<file path="src/rtl/pll_lock_ctrl.sv">
// PLL feedback-divider sequencer and lock detector: arms the divider, then compares
// reference and feedback edge counts over fixed reference windows to declare lock.
module pll_lock_ctrl #(
  parameter int DIV_W     = 4,
  parameter int CNT_W     = 8,
  parameter int WIN_LEN   = 64,
  parameter int TOL       = 1,
  parameter int LOCK_WINS = 4,
  parameter int ARM_CYC   = 16
) (
  input  logic             clk_out,
  input  logic             rst_n,
  input  logic             start,
  input  logic             abort,
  input  logic [DIV_W-1:0] div_cfg,
  input  logic             ref_in,
  input  logic             fb_in,
  output logic             div_rst_n,
  output logic [DIV_W-1:0] div_n,
  output logic             locked,
  output logic             lock_lost,
  output logic             cfg_err,
  output logic [1:0]       state
);

  localparam int ARM_W  = $clog2(ARM_CYC + 1);
  localparam int GOOD_W = $clog2(LOCK_WINS + 1);
  localparam logic [CNT_W-1:0]  CNT_MAX   = {CNT_W{1'b1}};
  localparam logic [CNT_W-1:0]  WIN_LAST  = CNT_W'(WIN_LEN - 1);
  localparam logic [ARM_W-1:0]  ARM_LAST  = ARM_W'(ARM_CYC - 1);
  localparam logic [GOOD_W-1:0] GOOD_LOCK = GOOD_W'(LOCK_WINS);
  localparam logic signed [CNT_W:0] WIN_S = (CNT_W+1)'(WIN_LEN);
  localparam logic signed [CNT_W:0] TOL_S = (CNT_W+1)'(TOL);

  typedef enum logic [1:0] {
    ST_IDLE = 2'd0,
    ST_ARM  = 2'd1,
    ST_MEAS = 2'd2,
    ST_LOCK = 2'd3
  } state_t;

  // Window quality: signed distance of the feedback count from the nominal window length.
  function automatic logic win_good(input logic [CNT_W-1:0] fb_total);
    logic signed [CNT_W:0] diff;
    diff = $signed({1'b0, fb_total}) - WIN_S;
    return (diff <= TOL_S) && (diff >= -TOL_S);
  endfunction

  state_t             state_q, state_d;
  logic [2:0]         ref_sh_q, ref_sh_d, fb_sh_q, fb_sh_d;
  logic [DIV_W-1:0]   div_n_q, div_n_d;
  logic [ARM_W-1:0]   arm_cnt_q, arm_cnt_d;
  logic [CNT_W-1:0]   ref_cnt_q, ref_cnt_d, fb_cnt_q, fb_cnt_d;
  logic [GOOD_W-1:0]  good_wins_q, good_wins_d;
  logic               div_rst_n_q, div_rst_n_d;
  logic               locked_q, locked_d;
  logic               lock_lost_q, lock_lost_d;
  logic               cfg_err_q, cfg_err_d;
  logic               ref_rise, fb_rise, win_end, win_ok;
  logic [CNT_W-1:0]   fb_sum;
  logic [GOOD_W-1:0]  good_inc;

  // Two synchroniser stages plus one edge-detect stage per asynchronous input.
  always_comb begin
    ref_sh_d = {ref_sh_q[1:0], ref_in};
    fb_sh_d  = {fb_sh_q[1:0], fb_in};
    ref_rise = ref_sh_q[1] & ~ref_sh_q[2];
    fb_rise  = fb_sh_q[1] & ~fb_sh_q[2];
    fb_sum   = (fb_rise && (fb_cnt_q != CNT_MAX)) ? fb_cnt_q + CNT_W'(1) : fb_cnt_q;
    win_end  = ref_rise && (ref_cnt_q == WIN_LAST);
    win_ok   = win_good(fb_sum);
    good_inc = (good_wins_q < GOOD_LOCK) ? good_wins_q + GOOD_W'(1) : good_wins_q;
  end

  // Sequencer next state, window bookkeeping and registered-output next values.
  always_comb begin
    state_d     = state_q;
    div_n_d     = div_n_q;
    arm_cnt_d   = arm_cnt_q;
    ref_cnt_d   = ref_cnt_q;
    fb_cnt_d    = fb_cnt_q;
    good_wins_d = good_wins_q;
    cfg_err_d   = 1'b0;
    lock_lost_d = 1'b0;
    if (abort) begin
      state_d = ST_IDLE;
    end else begin
      case (state_q)
        ST_IDLE: begin
          if (start && (div_cfg >= DIV_W'(2))) begin
            div_n_d   = div_cfg;
            arm_cnt_d = '0;
            state_d   = ST_ARM;
          end else begin
            cfg_err_d = start;
          end
        end
        ST_ARM: begin
          if (arm_cnt_q == ARM_LAST) begin
            state_d     = ST_MEAS;
            ref_cnt_d   = '0;
            fb_cnt_d    = '0;
            good_wins_d = '0;
          end else begin
            arm_cnt_d = arm_cnt_q + ARM_W'(1);
          end
        end
        ST_MEAS, ST_LOCK: begin
          if (win_end) begin
            // Edges seen on the closing cycle belong to the window just ending.
            ref_cnt_d = '0;
            fb_cnt_d  = '0;
            if (win_ok) begin
              if (state_q == ST_MEAS) begin
                good_wins_d = good_inc;
                state_d     = (good_inc == GOOD_LOCK) ? ST_LOCK : ST_MEAS;
              end else begin
                state_d = ST_LOCK;
              end
            end else begin
              good_wins_d = '0;
              state_d     = ST_MEAS;
              lock_lost_d = (state_q == ST_LOCK);
            end
          end else begin
            ref_cnt_d = ref_cnt_q + CNT_W'(ref_rise);
            fb_cnt_d  = fb_sum;
          end
        end
        default: begin
          state_d = ST_IDLE;
        end
      endcase
    end
    locked_d    = (state_d == ST_LOCK);
    div_rst_n_d = (state_d == ST_MEAS) || (state_d == ST_LOCK);
  end

  // State, counters, synchronisers and outputs.
  always_ff @(posedge clk_out or negedge rst_n) begin
    if (!rst_n) begin
      state_q     <= ST_IDLE;
      ref_sh_q    <= 3'b000;
      fb_sh_q     <= 3'b000;
      div_n_q     <= '0;
      arm_cnt_q   <= '0;
      ref_cnt_q   <= '0;
      fb_cnt_q    <= '0;
      good_wins_q <= '0;
      div_rst_n_q <= 1'b0;
      locked_q    <= 1'b0;
      lock_lost_q <= 1'b0;
      cfg_err_q   <= 1'b0;
    end else begin
      state_q     <= state_d;
      ref_sh_q    <= ref_sh_d;
      fb_sh_q     <= fb_sh_d;
      div_n_q     <= div_n_d;
      arm_cnt_q   <= arm_cnt_d;
      ref_cnt_q   <= ref_cnt_d;
      fb_cnt_q    <= fb_cnt_d;
      good_wins_q <= good_wins_d;
      div_rst_n_q <= div_rst_n_d;
      locked_q    <= locked_d;
      lock_lost_q <= lock_lost_d;
      cfg_err_q   <= cfg_err_d;
    end
  end

  assign state     = state_q;
  assign div_n     = div_n_q;
  assign div_rst_n = div_rst_n_q;
  assign locked    = locked_q;
  assign lock_lost = lock_lost_q;
  assign cfg_err   = cfg_err_q;

endmodule

</file>
<file path="config.mk">
export PLATFORM = ihp-sg13g2
export DESIGN_NAME = pll_lock_ctrl
export DESIGN_NICKNAME = d
export VERILOG_FILES = /design/src/rtl/pll_lock_ctrl.sv
export SDC_FILE = /design/constraint.sdc
export NUM_CORES = 1
export LEC_CHECK = 0
export ABC_AREA = 1
export BUFFER_PORTS_ARGS = -buffer_cell sg13g2_buf_1
export CORE_MARGIN = 22
export CORE_UTILIZATION = 58
export CTS_CLUSTER_DIAMETER = 30
export DETAILED_ROUTE_END_ITERATION = 16
export GPL_TIMING_DRIVEN = 0
export PLACE_DENSITY = 0.86
export SLEW_MARGIN = 30
export SYNTH_ARGS = -nofsm -noshare
export SYNTH_HDL_FRONTEND = slang
export SYNTH_SLANG_ARGS = --single-unit
</file>
<file path="constraint.sdc">
create_clock -name clk_out -period 1.45 [get_ports clk_out]
set_input_delay 0 -clock clk_out [delete_from_list [all_inputs] [get_ports clk_out]]
set_output_delay 0 -clock clk_out [all_outputs]
set_load 0.02 [all_outputs]
</file>
After elaboration in Yosys (flattened, before gate mapping):

Cells that the tools add are included.

* input port bits: 10
* flip-flop bits (word level): 40
* word-level logic and storage cells: 83

* $lt $le $gt $ge: 4
* equal/unequal tests: 14
* bitwise logic cells: 5
* add/subtract/negate cells: 5
* reduce and logical (&&, ||, !) cells: 13
* mux-type cells: 30

Operators by type and width (number)
* 8-bit two-way mux: 4
* 8-bit one-hot mux with 2 select lines: 2
* 3-bit two-way mux: 5
* 2-bit two-way mux: 5
* 5-bit two-way mux: 2
* 5-bit one-hot mux with 2 select lines: 1
* 9-bit by 1-bit >= comparator with 1-bit output, second input constant: 1
* 9-bit by 2-bit <= comparator with 1-bit output, second input constant: 1
* 1-bit two-way mux: 9
* 8-bit by 7-bit subtractor with 9-bit output, second input constant: 1
* 8-bit by 1-bit adder with 8-bit output: 1
* 8-bit by 1-bit adder with 8-bit output, second input constant: 1
* 2-bit == test, second input constant: 4
* 8-bit by 6-bit == test with 1-bit output, second input constant: 1
* 2-bit inequality test, second input constant: 4
* 8-bit inequality test, second input constant: 1
* 2-bit one-hot mux with 3 select lines: 1
* 3-bit one-hot mux with 2 select lines: 1
* 3-bit AND reduction: 2
* 5-bit by 1-bit adder with 5-bit output, second input constant: 1
* 5-bit by 4-bit == test with 1-bit output, second input constant: 1
* 5-bit AND reduction: 1
* 4-bit by 2-bit >= comparator with 1-bit output, second input constant: 1
* 1-bit logical AND: 4
* other kinds (12): 16

Depth between registers and ports, before layout:

Gate-level depths: netlist of the first run.

* word-level depth: 13
* mapped depth: 14
* depth with buffers taken out: 14

Least setup slack after synthesis of the first run:

OpenSTA, ideal clock, no wires.

* path type: register -> register
* start: register fb_cnt_q[2]
* end: register good_wins_q[0]
* cell stages (with the launch flop): 12
* path slack: 0.211 ns
* setup time: 0.119 ns
* arrival time: 1.120 ns
* required time: 1.331 ns
* period minus slack after synthesis: 1.239 ns
* buffers on the path: 0
* cells stage by stage: dfrbpq_1 -> nand2_2 -> nor2_2 -> nand4_1 -> xnor2_1 -> nor2b_1 -> nand3_1 -> nand2_2 -> nand3_1 -> nand2_2 -> nand2_1 -> nand2_1

* cells in the longest elaborated chain, start to end: 9

RTL lines
* from (decl): line 53 `logic [CNT_W-1:0] ref_cnt_q, ref_cnt_d, fb_cnt_q, fb_cnt_d;`
* from (signal assigned): line 161 `fb_cnt_q <= fb_cnt_d;`
* branches (longest 2 deep; another with 8-bit by 1-bit adder with 8-bit output)
* 8-bit two-way mux *: line 69 `fb_sum = (fb_rise && (fb_cnt_q != CNT_MAX)) ? fb_cnt_q + CNT_W'(1) : fb_cnt_q;`
* 8-bit by 7-bit subtractor with 9-bit output *: line 45 `diff = $signed({1'b0, fb_total}) - WIN_S;`
* 9-bit by 2-bit <= comparator with 1-bit output / 9-bit by 1-bit >= comparator with 1-bit output (equally long branches): line 46 `return (diff <= TOL_S) && (diff >= -TOL_S);`
* 1-bit logical AND *: line 46
* 3-bit two-way mux: line 113 `if (win_ok) begin`
* 3-bit two-way mux: line 109 `if (win_end) begin`
* 3-bit one-hot mux with 2 select lines: line 88 `case (state_q)`
* to (signal assigned): line 162 `good_wins_q <= good_wins_d;`
* to (decl): line 54 `logic [GOOD_W-1:0] good_wins_q, good_wins_d;`

Every way passes the cells marked *. The select of a mux whose other input is x is not followed.
A chain may end at the register's enable or synchronous reset.

Worst setup path in the final report of the first run:

* start: register fb_cnt_q[1]
* end: register good_wins_q[2]

Same word-level chain as after synthesis.

==> results of run 1 <==
## what timing repair did
item / in CTS / in global routing
hold endpoints to repair: 7 / 0
pin swaps: 2 / 4
hold buffers: 6 / 0
gates resized for setup: 0 / 6
endpoints found under the setup margin: 3 / 6
setup buffers: 2 / 3
## synthesized netlist by cell type, drive strengths merged
library cell   n  area, um^2
xor2           2        29.0
nand4          8        87.1
a21oi         16         156
inv           36         203
nor3           7        70.8
xnor2          3        43.5
o21ai         16         145
nand2b         8        78.0
nor2b          4        39.9
nor2          26         210
a22oi          1        10.8
and2           1        9.07
nand3          9        81.6
nor4           2        21.8
nand2         40         319
buf            3        23.6
mux2           4        72.6
dfrbpq        39        1910
## routing by layer
metal   share of wire, %  vias to the layer above
Metal5                 0                        -
Metal4               6.7                        0
Metal1                 -                      850
Metal2                54                      652
Metal3                40                       55
## state kept, by name (all words and copies together), names as in the netlist
signal,count
good_wins_q,3
ref_cnt_q,8
cfg_err,1
locked,1
arm_cnt_q,5
ref_sh_q,3
fb_cnt_q,8
lock_lost,1
div_n,4
div_rst_n,1
state,1
fb_sh_q,3
## per-stage QoR
step / std cells / cell area [um^2] / hold WS (ps) / power, W / utilization (%)
5_1_grt: 273 / 4000 / 24.4 / 0.00247 / 68.4
3_3_place_gp: 244 / 3650 / 83.6 / 0.00190 / 62.5
3_5_place_dp: 252 / 3710 / 84.3 / 0.00192 / 63.5
6_report: 273 / 4000 / 39.6 / 0.00238 / 68.4
2_1_floorplan: 225 / 3510 / 32.2 / 0.00184 / -
4_1_cts: 270 / 3960 / 18.5 / 0.00239 / 67.7
## power by group
group	total (W)	switching (W)	internal, W
logic	0.000268	0.000150	0.000118
registers	0.00166	0.0000474	0.00161
clock network	0.000453	0.000224	0.000229
total	0.00238	0.000421	0.00196
## worst max-delay path: stages (launching register included)
cell and delay [ps]:
dfrbpq_2 200, nand2_2 70, nor2_2 100, nand4_1 130, buf_1 110, xnor2_1 90
nor2b_1 120, nand3_1 130, nand2_2 70, nand3_1 90, nand2_2 70, nand2_1 60
nand2_1 40
## worst min-delay path by stage
| stage | start | endpoint | slack, ps |
|---|---|---|---|
| 6_report | start | cfg_err$_DFF_PN0_ | 40 |
| 5_1_grt | start | cfg_err$_DFF_PN0_ | 20 |
| 4_1_cts | start | cfg_err$_DFF_PN0_ | 20 |
| 3_5_place_dp | ref_in | ref_sh_q[0]$_DFF_PN0_ | 80 |
| 3_3_place_gp | ref_in | ref_sh_q[0]$_DFF_PN0_ | 80 |
| 2_1_floorplan | fb_in | fb_sh_q[0]$_DFF_PN0_ | 30 |
## logic make-up after synthesis
family | share of synthesized area, %
simple gates | 26.1
flops | 54.4
buf+inv | 6.46
compound gates | 8.88
xor+xnor | 2.07
mux | 2.07
## area by class of cell
| type | instances | share of cell area [%] |
|---|---|---|
| plain buffers | 3 | 0.590 |
| inverters | 36 | 5.09 |
| clock inverters | 1 | 0.136 |
| repair buffers | 38 | 8.31 |
| clock buffers | 9 | 3.27 |
| multi-input cells | 147 | 34.7 |
| flip-flops and latches | 39 | 48.0 |
==> results.md, run 1 <==
* Arrival time of the worst setup path at 1520 ps
* CTS buffer count at 9
* Bufs on Longest Clock Path at 2
* Worst skew pair latency at 220 ps
* Final Net Count at 284
* Share of layout cells above drive strength 1 at 14.3%
* Area of the multi-input gates at 0.00138 mm^2
* Worst Setup SP: fb_cnt_q[1]$_DFFE_PN0P_
* Final period util at 97.8%
* Final setup viols at 0
* Most common cell after layout, fill and taps aside: dfrbpq_1
* Yosys Warn Count at 1
* Worst Skew at 6.34 ps
* Setup_tns at 0 ps
* Slew Limit Fails at 0
* Yosys cell types at 26
* Crit path capture: good_wins_q[2]$_DFFE_PN0P_
* Post-route ant nets at 0
* DRT Pass-1 Iters at 4
* Crit start category: register
* Vias post-DR at 1557
* Die area at 0.0148 mm^2
* Critical Path Sink Type: register
* Via/cell ratio at 5.70
* Worst reg2reg path depth at 12
* P&R area growth vs syn at 13.7%
* Worst R2R Setup Slack at 30 ps
* Hold Fails Final Rpt at 0
* Max Cap Viol at 0
* Yosys reg bits at 39
* Synthesized area at 0.00351 mm^2
* FP Rows at 20
* Drt total wl at 5420 um
* Worst hold path depth at 4
* Largest net degree at the start of global routing at 9
* Initial Util at 60.1%
* Antenna Cells at 0
* Clock transition at the registers of the reported paths at 40 ps
* PortBufs at 19
* Overflow left after global routing at 0
* Initial drt markers at 69
* Metal4 Usage GRT at 0.365%
* CTS tree: built
* RR Endpoint: good_wins_q[2]$_DFFE_PN0P_
* HP Class: in -> reg
* Metal4 routed WL at 365 um
* Core footprint at 0.00584 mm^2
* First-pass GRT wire length at 8860 um
* Die width at 122 um
* Status: complete, no violations
* Critical Path RT at 1550 ps
* Number of global-route vias before repair at 1545
* PwrDens at 595 mW/mm^2
* Clock Root Buffer: buf_4
* Pre-CTS setup slack at -2.08 ps
* Fill cells at 300
* Worst slew pin tran at 441 ps
* Leak at 133 nW
* IO Pins at 20
* Number of remaining DRC errors at 0
* Clock sink count at 39
* Max-fanout violation count at 0
* Commonest non-fill, non-tap cells in the layout: dfrbpq_1, inv_1, buf_1
* Reg2reg start: fb_cnt_q[1]$_DFFE_PN0P_
* Sequential cell area at 0.00192 mm^2
* Metal3 wire length at 2150 um
* H-tree levels at 3
* Kind of critical path: reg -> reg
* GR Util Metal3 at 7.57%
* Post-Syn Instances at 225
* Well Taps at 0
* Post-synthesis sequential area ratio at 54.4%
* Fmax at 705 MHz
* DR WL/cell at 19.9 um
* Die Span Y at 122 um
* Peak-usage layer in the global routing report: Metal2
* Overall Global Routing Usage at 5.65%
* RSZ-0062 raised after global routing: true
* Max VDD drop at 3.75 mV
* Final worst setup slack at 31.8 ps
* Mapped Avg Cell Area at 15.6 um^2
* GP Congestion at 0.469
* Final min period at 1420 ps
* Metal2 WL at 2910 um
* Final HPWL DP at 3990 um
* Max-Slew Margin vs Limit at 82.4%
* Synth Net Count at 235
* Max FO, Critical Path at 4
* Metal2 usage at 15.8%
* Antenna violations before repair at 0
Note: power is estimated with default switching activity, not from simulation.
==> inputs of run 2 (changes only) <==
--- a/config.mk
+++ b/config.mk
@@ -5,7 +5,6 @@
 export SDC_FILE = /design/constraint.sdc
 export NUM_CORES = 1
 export LEC_CHECK = 0
-export ABC_AREA = 1
 export BUFFER_PORTS_ARGS = -buffer_cell sg13g2_buf_1
 export CORE_MARGIN = 22
 export CORE_UTILIZATION = 58
==> run 2 against run 1 <==
Effect of this change: first-iteration DRC count is 110% higher; count of clock-buffer cells in the layout stayed put; register-to-register slack hardly changed; via count is 18% higher; non-clock buffer count is 8 higher; fmax is 0.90% higher; wire length is 26% higher; largest power group unchanged; sequential power is 8% lower; critical path type unchanged.
==> results.md, run 2 <==
* Overall Global Routing Usage at 6.11%
* Share of layout cells above drive strength 1 at 12.3%
* Worst slew pin tran at 480 ps
* Final setup viols at 0
* Commonest non-fill, non-tap cells in the layout: dfrbpq_1, buf_1, o21ai_1
* Yosys cell types at 35
* Final instance area at 0.00431 mm^2
* Most common cell after layout, fill and taps aside: dfrbpq_1
* Kind of critical path: reg -> reg
* Post-synth top area cell: dfrbpq_1
* Critical Path Sink Type: register
* FP Rows at 21
* Final Hold Slack at 90.6 ps
* Clock transition at the registers of the reported paths at 40 ps
* Critical Path RT at 1540 ps
* Area post-placement at 0.00395 mm^2
* PwrDens at 496 mW/mm^2
* Top-count cell post-synth: dfrbpq_1
* Yosys reg bits at 39
* DR WL/cell at 24.8 um
* Die Span Y at 124 um
* Top FF cell, synth: dfrbpq_1
* Well Taps at 0
* Synthesized area at 0.00373 mm^2
* Initial drt markers at 143
* IO Pins at 20
* Crit start category: register
* Final min period at 1410 ps
* Fmax at 711 MHz
* Core footprint at 0.00633 mm^2
* Antenna Cells at 0
* Yosys Warn Count at 1
* Final Net Count at 287
* Overflow left after global routing at 0
* Post-route ant nets at 0
* Bufs on Longest Clock Path at 2
* Largest net degree at the start of global routing at 9
* Max VDD drop at 5.17 mV
* Max-Slew Margin vs Limit at 80.9%
* Most instantiated cells after synthesis: dfrbpq_1, o21ai_1, nor2_1
* PortBufs at 19
* Arrival time of the worst setup path at 1490 ps
* Setup_tns at 0 ps
* Number of global-route vias before repair at 1747
* HP Class: in -> async
* Mapped Avg Cell Area at 16.6 um^2
* Initial Util at 59.0%
* Die width at 124 um
* Number of remaining DRC errors at 0
* Max FO, Critical Path at 8
* Area contributors post-synth: dfrbpq_1, o21ai_1, mux2_1, nor2_1, nand2_1
* Leak at 151 nW
* Top cell type's share of synthesized area at 51.2%
* Clock sink count at 39
* Finished Layout Cells at 276
* Clock Root Buffer: buf_4
* Placed cells at 255
* GP Congestion at 0.503
* CTS tree: built
* Antenna violations before repair at 0
* Worst Skew at 5.68 ps
* Die area at 0.0154 mm^2
* Hold Fails Final Rpt at 0
* Final HPWL DP at 4650 um
* P&R area growth vs syn at 15.5%
* H-tree levels at 3
* Max Cap Viol at 0
* Post-Syn Instances at 224
* First-pass GRT wire length at 10600 um
* Final period util at 96.9%
* Via/cell ratio at 6.65
* Synth Net Count at 234
* Worst skew pair latency at 230 ps
* Status: complete, no violations
* Util after Layout at 68.1%
* Regs by FF count: fb_cnt_q: 8 flops, ref_cnt_q: 8 flops, arm_cnt_q: 5 flops
* Drt total wl at 6840 um
* Post-synthesis sequential area ratio at 51.2%
* Vias post-DR at 1835
* Max-fanout violation count at 0
* Slew Limit Fails at 0
* CTS buffer count at 9
* DRT Pass-1 Iters at 4
run 2: layer usage:
metal	wire length [um]	track usage, %	vias to the layer above
Metal3	2660	8.38	77
Metal4	433	0.0917	0
Metal5	0	0	-
Metal1	-	-	930
Metal2	3740	17.1	828
run 2: power breakdown:
group	total [W]	switching, W	internal, W
clock network	0.000469	0.000240	0.000229
registers	0.00153	0.0000269	0.00151
logic	0.000134	0.0000744	0.0000600
total	0.00214	0.000341	0.00180
run 2: final timing paths:
check | startpoint | to | slack [ps] | cells past startpoint
max | fb_cnt_q[1]$_DFFE_PN0P_ | good_wins_q[2]$_DFFE_PN0P_ | 40 | 8
min in group clk_out | abort | div_rst_n$_DFF_PN0_ | 90 | 3
max reg2reg | fb_cnt_q[1]$_DFFE_PN0P_ | good_wins_q[2]$_DFFE_PN0P_ | 40 | 8
min reg2reg | fb_sh_q[0]$_DFF_PN0_ | fb_sh_q[1]$_DFF_PN0_ | 200 | 0
min | rst_n | good_wins_q[1]$_DFFE_PN0P_ | 90 | 2
max in group asynchronous | rst_n | ref_cnt_q[3]$_DFFE_PN0P_ | 800 | 4
run 2: cells by family (layout without fill, tap and decap cells):
logic type / count (synthesis) / in the layout / synth area share [%]
compound gates: 51 / 51 / 13.6
mux: 9 / 9 / 4.38
buf+inv: 22 / 74 / 4.92
xor+xnor: 3 / 3 / 1.17
simple gates: 100 / 100 / 24.7
flops: 39 / 39 / 51.2
run 2: worst max-delay path, stage by stage (launching register included):
cell and delay, ps:
dfrbpq_1 190, buf_8 70, buf_4 100, and4_1 210, nand3_1 110, mux2_1 170
nor3_2 170, nor2_2 90, a221oi_1 160
run 2: stage by stage:
stage                     worst slack [ps]  power (W)
after floorplan                        303    0.00161
after global placement                 170    0.00166
after detailed placement             -25.3    0.00167
after CTS                             4.14    0.00214
after global routing                 -22.7    0.00221
final                                 44.5    0.00214
run 2: area by class of cell:
cell class                 instances  area [um^2]
fill                             305         2020
sequential                        39         1910
multi-input combinational        163         1670
timing repair buffer              42          405
clock buffer                       9          131
buffer                             7         99.8
inverter                          15         85.3
clock inverter                     1         5.44
run 2: what timing repair did:
action,in CTS,in global routing
setup buffers,0,4
hold buffers,7,0
pin swaps,1,6
resized for setup,2,12
endpoints found under the setup margin,4,17
hold endpoints to repair,7,0
gates cloned,0,0
